<file path="config.mk">
export PLATFORM = ihp-sg13g2
export DESIGN_NAME = video_timing_gen
export DESIGN_NICKNAME = d
export VERILOG_FILES = /design/src/rtl/video_timing_gen.sv
export SDC_FILE = /design/constraint.sdc
export NUM_CORES = 1
export LEC_CHECK = 0
export BUFFER_PORTS_ARGS = -buffer_cell sg13g2_buf_2
export CORE_MARGIN = 35
export CORE_UTILIZATION = 40
export DETAILED_ROUTE_END_ITERATION = 10
export GPL_TIMING_DRIVEN = 0
export PLACE_DENSITY_LB_ADDON = 0.05
export SYNTH_ARGS = -nofsm -noshare
export SYNTH_HDL_FRONTEND = slang
export SYNTH_SLANG_ARGS = --single-unit
</file>
<file path="constraint.sdc">
create_clock -name i_clk -period 3.6 [get_ports i_clk]
set_clock_uncertainty 0.05 [all_clocks]
set_input_delay 0.9 -clock i_clk [delete_from_list [all_inputs] [get_ports i_clk]]
set_output_delay 0.9 -clock i_clk [all_outputs]
set_load 0.005 [all_outputs]
</file>
<file path="src/rtl/video_timing_gen.sv">
// rtl/video_timing_gen.sv - parametrised raster timing generator with stall, strobes and line count
module video_timing_gen #(
  parameter int CW       = 12,
  parameter int H_ACTIVE = 640,
  parameter int H_FP     = 16,
  parameter int H_SYNC   = 96,
  parameter int H_BP     = 48,
  parameter int V_ACTIVE = 480,
  parameter int V_FP     = 10,
  parameter int V_SYNC   = 2,
  parameter int V_BP     = 33,
  parameter bit HS_POL   = 1'b0,
  parameter bit VS_POL   = 1'b0
) (
  input  logic          i_clk,
  input  logic          i_rst,
  input  logic          i_en,
  output logic          o_de,
  output logic          o_hs,
  output logic          o_vs,
  output logic [CW-1:0] o_x,
  output logic [CW-1:0] o_y,
  output logic          o_sof,
  output logic          o_sol,
  output logic [CW-1:0] o_line
);

  localparam int H_TOTAL = H_ACTIVE + H_FP + H_SYNC + H_BP;
  localparam int V_TOTAL = V_ACTIVE + V_FP + V_SYNC + V_BP;

  localparam logic [CW-1:0] H_LAST   = CW'(H_TOTAL - 1);
  localparam logic [CW-1:0] V_LAST   = CW'(V_TOTAL - 1);
  localparam logic [CW-1:0] H_ACT    = CW'(H_ACTIVE);
  localparam logic [CW-1:0] V_ACT    = CW'(V_ACTIVE);
  localparam logic [CW-1:0] HS_START = CW'(H_ACTIVE + H_FP);
  localparam logic [CW-1:0] HS_END   = CW'(H_ACTIVE + H_FP + H_SYNC);
  localparam logic [CW-1:0] VS_START = CW'(V_ACTIVE + V_FP);
  localparam logic [CW-1:0] VS_END   = CW'(V_ACTIVE + V_FP + V_SYNC);

  logic [CW-1:0] h;
  logic [CW-1:0] v;

  logic de_c;
  logic hs_win;
  logic vs_win;

  assign de_c   = (h < H_ACT) && (v < V_ACT);
  assign hs_win = (h >= HS_START) && (h < HS_END);
  assign vs_win = (v >= VS_START) && (v < VS_END);

  // Outputs are a registered decode of the pre-edge (h,v), so all stay aligned.
  always_ff @(posedge i_clk) begin
    if (i_rst) begin
      h      <= '0;
      v      <= '0;
      o_de   <= 1'b0;
      o_hs   <= ~HS_POL;
      o_vs   <= ~VS_POL;
      o_x    <= '0;
      o_y    <= '0;
      o_sof  <= 1'b0;
      o_sol  <= 1'b0;
      o_line <= '0;
    end else if (i_en) begin
      o_de   <= de_c;
      o_hs   <= hs_win ? HS_POL : ~HS_POL;
      o_vs   <= vs_win ? VS_POL : ~VS_POL;
      o_x    <= de_c ? h : '0;
      o_y    <= de_c ? v : '0;
      o_sof  <= (h == '0) && (v == '0);
      o_sol  <= (h == '0) && (v < V_ACT);
      o_line <= v;
      if (h == H_LAST) begin
        h <= '0;
        v <= (v == V_LAST) ? '0 : v + 1'b1;
      end else begin
        h <= h + 1'b1;
      end
    end else begin
      // Strobes are dropped during a stall so each fires once per pixel.
      o_sof <= 1'b0;
      o_sol <= 1'b0;
    end
  end

endmodule

</file>
==> results of run 1 <==
-- power by group through the flow --
stage               logic (mW)  registers (mW)  clock network (mW)
floorplan               0.0248           0.918                   0
global route            0.0489           0.909               0.568
CTS                     0.0417           0.909               0.539
detailed placement      0.0414           0.918                   0
finish                  0.0413           0.910               0.529
global placement        0.0380           0.918                   0
-- cell usage in the layout, fill, tap and decap left out, types with 10 or more instances in the layout --
cell type	Yosys	routed
dfrbpq_1	60	60
xnor2_1	10	10
nor3_1	14	14
nand4_1	13	13
buf_1	16	30
nor2_1	23	23
buf_2	3	41
inv_1	22	26
nand2_1	59	59
buf_8	0	16
nand3_1	15	15
a21oi_1	22	22
tiehi	1	60
o21ai_1	25	25
-- layer usage --
layer	part of all wire (%)	global-route usage (%)	wire length, µm
Metal2	51	10.4	5670
Metal4	1.9	0	210
Metal3	47	7.74	5150
Metal5	0.20	0	22
-- state kept, by name, summed over array words and instances, names as in the netlist --
register	flops
o_y	9
o_hs	1
o_sof	1
o_x	10
o_de	1
o_sol	1
v	12
h	12
o_vs	1
o_line	12
-- critical path: stages --
cell and delay [ps]:
buf_2 70, inv_1 70, buf_1 200, nor4_2 330
nand4_1 160, buf_2 160, buf_4 100, buf_1 150
o21ai_1 110
-- worst max-delay path by stage --
stage	slack, ps	cells after the start	end
4_1_cts	1480	9	o_x[5]$_SDFFE_PP0P_
3_3_place_gp	1410	7	o_x[4]$_SDFFE_PP0P_
2_1_floorplan	1720	6	v[11]$_SDFFE_PP0P_
5_1_grt	1370	9	o_x[6]$_SDFFE_PP0P_
6_report	1500	9	o_x[4]$_SDFFE_PP0P_
3_5_place_dp	1140	9	o_x[5]$_SDFFE_PP0P_
-- logic make-up (layout without fill, tap and decap cells) --
logic type	Yosys count	in the layout	share of synthesized area [%]
flip-flops	60	60	55.1
AO/OA/AOI/OAI	49	49	8.44
other	2	65	0.272
XOR/XNOR	10	10	2.72
AND/OR/NAND/NOR	149	149	25.0
multiplexers	6	6	2.08
buffers and inverters	44	117	6.33
-- layout make-up --
cell class,count,area (µm²),area share (%)
buffer,22,218,3.27
inverter,22,120,1.80
multi-input combinational,214,2040,30.7
clock inverter,4,21.8,0.327
timing repair buffer,52,446,6.71
clock buffer,17,392,5.89
tie,65,472,7.09
sequential,60,2940,44.2
-- metrics by stage --
step / instance area, µm² / cells
2_1_floorplan: 5790 / 383
3_3_place_gp: 6130 / 421
3_5_place_dp: 6240 / 435
4_1_cts: 6650 / 456
5_1_grt: 6650 / 456
6_report: 6650 / 456
==> key figures, run 1 <==
Logic synthesis
  – Area share of the leading cell type in the synthesized netlist: 55.1%
  – Yosys warnings: 1
  – Synth Flop Type: dfrbpq_1
  – Top post-synthesis cells by count: 60 x dfrbpq_1, 59 x nand2_1, 25 x o21ai_1
  – Dominant cell by count in the synthesized netlist: dfrbpq_1
  – Post-synthesis sequential area ratio: 55.1%
  – Synthesized area: ~0.0053 mm²
  – Cells after Synth: 320
  – Post-synth cell types: 29
  – Number of synthesized register bits: 60
  – Synth area leader: dfrbpq_1
  – Mean Syn Cell Area: 16.7 µm²
  – Top cells by area, synth: dfrbpq_1 55%, nand2_1 8.0%, o21ai_1 4.3%

Clocking
  – Setup bufs post-CTS: 0
  – Clock-pin slew on the worst setup and hold paths: 30 ps
  – Clk sinks: 60
  – Post-CTS Hold Buffers: 0
  – CTS resizes: 0
  – TritonCTS clock tree: built
  – Clock Latency Late Sink: about 330 ps
  – Clock root cell: buf_4
  – Bufs on Longest Clock Path: 2
  – H-Tree Depth: 4
  – CTS Buf Count: 17

Worst setup path
  – WP data required: ~3800 ps
  – Worst EP arrival: 2250 ps
  – CP endpoint kind: flop
  – Reg-to-Reg End: v[10]$_SDFFE_PP0P_
  – Crit path kind: in -> reg
  – CP max FO: 8
  – Crit path from: i_en
  – Worst R2R Start: h[7]$_SDFFE_PP0P_
  – Element type at the critical path start: input pin
  – R2R cell count: 8
  – Worst reg2reg setup slack: approximately 1900 ps

Route
  – Routed len/inst: around 24 µm
  – Post-DRT Antenna Nets: 0
  – Number of iterations in the first detailed-routing pass: 4
  – DRC: 0
  – Overall via count from detail_route: 2392
  – Final WL: 11.1 mm
  – DR vias/cell: 5.25
  – Initial DRC Count: 83

Finish
  – Fin nets: approximately 460
  – Diodes inserted: 0
  – Layout Area Growth over Synthesis: 24.7%
  – Filler Cell Count: 753
  – Share of cells above drive strength 1: 14.7%
  – Final core occ: between 50% and 60%

Floorplan
  – Die area: 0.0344 mm²
  – Die width: 185 µm
  – Core ar.: about 0.013 mm²
  – IO Count: 44
  – # rows: 29
  – Chip height: approximately 190 µm
  – TAP cells: 0
  – Initial core utilization: 42.2%

STA
  – Max-fanout violation count: 1
  – Fin Hold WS: 229 ps
  – RSZ-0062 raised after global routing: no
  – Final setup vio count: 0
  – Worst-Margin Slew: 347 ps
  – F_max: 477 MHz
  – Tmin final: 2100 ps
  – Fin Setup TNS: 0 ps
  – Worst rel slew slack: between 80% and 90%
  – Fin. Hold Viols: 0
  – Final period utilization: roughly three fifths
  – Max Slew Vio Count: 0
  – Setup WS post-layout: ~1500 ps

Min path
  – Hold endpoint: o_y[7]$_SDFFE_PP0P_
  – Hold WC Path Type: reg -> reg
  – Hold_sp: o_y[7]$_SDFFE_PP0P_
  – Hold path cells: 2

Pwr
  – Tot Pwr: between 1 and 1.5 mW
  – P_leak: 397 nW
  – Gate power share: roughly 2.8%
  – Worst VDD drop: 0.00209 V
  – Switching Share: 15.1%
  – Pwr/cell area: between 200 and 250 mW/mm²
  – NetSw: 0.224 mW
  – Sequential Power Share: 61.5%
  – Clock power share: roughly 36%
  – Cell internal pwr: 1.26 mW

Global routing
  – Largest net degree at the start of global routing: 17
  – GRT overflow: 0
  – Initial antenna violation count: 0
  – First-pass GRT wire length: 17.0 mm
  – Vias in the first global route: 2551
  – Total global-route track usage: 4.48%

Status
  – Status: complete, but fails checks
  – Failing checks: fanout limit

Place
  – Pre-CTS WS: 1140 ps
  – Port Buffers: 38
  – Post-DP HPWL: 8.75 mm
  – Gpl congestion: around 0.5

Flow run
  – Max Cap Viol: 0
Note: power is estimated with default switching activity, not from simulation.
==> run 2: changes to the inputs <==
- ABC_AREA: not set -> 1
- clock period: 3.6 -> 2.01 ns (I/O delays scaled with it)
==> run 2 against run 1 <==
  * The flow still finishes with violations (fanout limit)
  * Wire length shrank 0.44%
  * Power increased by 81%
  * Synthesized cell count up 7.5%
  * Worst hold slack improved by 20 ps
  * Synthesized area fell by 1.2%
  * Count of clock-buffer cells in the layout unchanged
  * Combinational power grew 110%
  * Register-to-register slack worse by 1400 ps
  * Sequential power increased by 80%
  * Cell count rose by 5.0%
  * Critical path depth grew 2
  * Largest power group unchanged
==> key figures, run 2 <==
Status
  – Status: complete, but fails checks
  – Failing checks: fanout limit

Clocking
  – CTS resizes: 0
  – H-Tree Depth: 4
  – TritonCTS clock tree: built
  – Clock Latency Late Sink: approximately 340 ps
  – Post-CTS Hold Buffers: 0
  – CTS Buf Count: 17
  – Bufs on Longest Clock Path: 2
  – Clk sinks: 60
  – Clock-pin slew on the worst setup and hold paths: 30 ps
  – Setup bufs post-CTS: 0
  – Clock root cell: buf_4

Place
  – Gpl congestion: 0.513
  – Pre-CTS WS: 350 ps
  – Post-DP HPWL: 8.73 mm
  – DP Cell Count: ~460
  – Port Buffers: 36

Global routing
  – Metal2 usage: 10.2%
  – GRT overflow: 0
  – Initial antenna violation count: 0
  – Global Route Metal3 Usage: 7.92%
  – Total global-route track usage: 4.48%
  – Metal4 GRT Util: 0%
  – GR peak layer: Metal2
  – Largest net degree at the start of global routing: 17
  – Vias in the first global route: 2639
  – First-pass GRT wire length: 17.1 mm

Finish
  – Layout Area Growth over Synthesis: 24.8%
  – Share of cells above drive strength 1: a little over an eighth
  – Filler Cell Count: 754
  – Leading cell type in the layout, fill and taps excluded: nand2_1
  – Most frequent cells in the layout: 78 x nand2_1, 60 x dfrbpq_1, 60 x tiehi, 45 x a21oi_1, 36 x buf_2
  – Top flop regs: h x12, o_line x12, v x12
  – Fin nets: 480
  – Finished Layout Cells: approximately 480
  – Diodes inserted: 0

STA
  – Final setup vio count: 0
  – Tmin final: 1490 ps
  – Fin. Hold Viols: 0
  – Fin Hold WS: ~250 ps
  – Worst rel slew slack: 82.9%
  – Final period utilization: around three quarters
  – F_max: 672 MHz
  – Fin Setup TNS: 0 ps
  – Max-fanout violation count: 1
  – Setup WS post-layout: 522 ps
  – Worst-Margin Slew: 428 ps
  – Max Slew Vio Count: 0
  – RSZ-0062 raised after global routing: no

Floorplan
  – Initial core utilization: 41.9%
  – Core ar.: around 0.013 mm²
  – TAP cells: 0
  – Die width: 185 µm
  – IO Count: 44
  – # rows: 29
  – Die area: ~0.034 mm²
  – Chip height: 185 µm

Logic synthesis
  – Post-synth cell types: 23
  – Post-synthesis sequential area ratio: 55.8%
  – Synth area leader: dfrbpq_1
  – Cells after Synth: between 300 and 400
  – Mean Syn Cell Area: 15.3 µm²
  – Area share of the leading cell type in the synthesized netlist: a little under three fifths
  – Top post-synthesis cells by count: 78 x nand2_1, 60 x dfrbpq_1, 45 x a21oi_1
  – Number of synthesized register bits: 60
  – Dominant cell by count in the synthesized netlist: nand2_1
  – Synthesized area: 0.00527 mm²
  – Synth Flop Type: dfrbpq_1
  – Yosys warnings: 1
  – Top cells by area, synth: dfrbpq_1 56%, nand2_1 11%, a21oi_1 7.7%

Worst setup path
  – WP data required: 2170 ps
  – Element type at the critical path start: flop
  – Crit path from: h[5]$_SDFFE_PP0P_
  – CP endpoint kind: flop
  – Worst R2R Start: h[5]$_SDFFE_PP0P_
  – CP max FO: 8
  – Worst EP arrival: between 1500 and 2000 ps
  – Crit path kind: reg -> reg

Route
  – Post-DRT Antenna Nets: 0
  – Overall via count from detail_route: 2538
  – DR vias/cell: 5.30
  – Initial DRC Count: 88
  – Number of iterations in the first detailed-routing pass: 4
  – Final WL: 11.0 mm
  – Routed len/inst: 23.0 µm
  – DRC: 0

Min path
  – Hold WC Path Type: reg -> reg
  – Hold_sp: o_x[8]$_SDFFE_PP0P_

Pwr
  – Worst VDD drop: 0.0117 V
  – Tot Pwr: 2.68 mW
  – P_leak: 397 nW
  – Pwr/cell area: 407 mW/mm²

Flow run
  – Max Cap Viol: 0
-- run 2: changes by cell type after synthesis, sizes merged, moves of 3 or more --
cell	previous run	this run
a21oi	22	45
nand2	59	79
nor2	23	37
o21ai	25	12
nand2b	0	10
xnor2	10	1
nor4	11	4
mux2	6	0
inv	22	27
nand3	15	20
nand4	13	8
and4	3	0
-- run 2: cell type report --
type / count / area, µm² / area share, %
Sequential cell: 60 / 2940 / 44.7
Multi-Input combinational cell: 235 / 1980 / 30.1
Tie cell: 65 / 472 / 7.17
Timing Repair Buffer: 51 / 435 / 6.62
Clock buffer: 17 / 392 / 5.96
Buffer: 20 / 185 / 2.81
Inverter: 27 / 149 / 2.26
Clock inverter: 4 / 21.8 / 0.331
-- run 2: metrics by stage --
stage / utilization [%] / cell area [µm²]
finish: 52.3 / 6580
detailed placement: 49.0 / 6160
global route: 52.3 / 6580
floorplan: - / 5730
CTS: 52.3 / 6580
global placement: 48.1 / 6050
-- run 2: logic make-up (layout without fill, tap and decap cells) --
group,Yosys count,count (layout),share of synthesized area (%)
DFF,60,60,55.8
and+or+nand+nor,177,177,27.5
buffers and inverters,47,119,6.34
xor gates and xnor gates,1,1,0.275
other,2,65,0.275
AOI/OAI and AO/OA,57,57,9.81
-- run 2: worst paths after layout --
path / to / slack (ps) / depth (start not counted)
worst min-delay path: o_x[8]$_SDFFE_PP0P_ / 250 / 2
worst min register to register: o_x[8]$_SDFFE_PP0P_ / 250 / 2
worst max-delay path: v[11]$_SDFFE_PP0P_ / 520 / 11
worst max register to register: v[11]$_SDFFE_PP0P_ / 520 / 11
-- run 2: critical path, cell delays in order, from the launching register on --
cell	delay (ps)
dfrbpq_1	170
buf_4	70
buf_1	140
inv_1	70
nand3_1	110
nor2_2	130
inv_1	70
nor2_2	70
buf_1	180
nand3_1	140
nand2_1	60
nor2b_2	100
-- run 2: routing by layer --
metal	vias to the layer above	routed length (µm)
Metal1	1374	-
Metal2	1146	5580
Metal4	0	80
Metal3	18	5350
Metal5	-	0
-- run 2: where the power goes --
| part | switching (mW) | internal, mW | total [mW] |
|---|---|---|---|
| logic | 0.0590 | 0.0261 | 0.0852 |
| registers | 0.00684 | 1.63 | 1.64 |
| clock network | 0.350 | 0.605 | 0.955 |
| total | 0.416 | 2.26 | 2.68 |
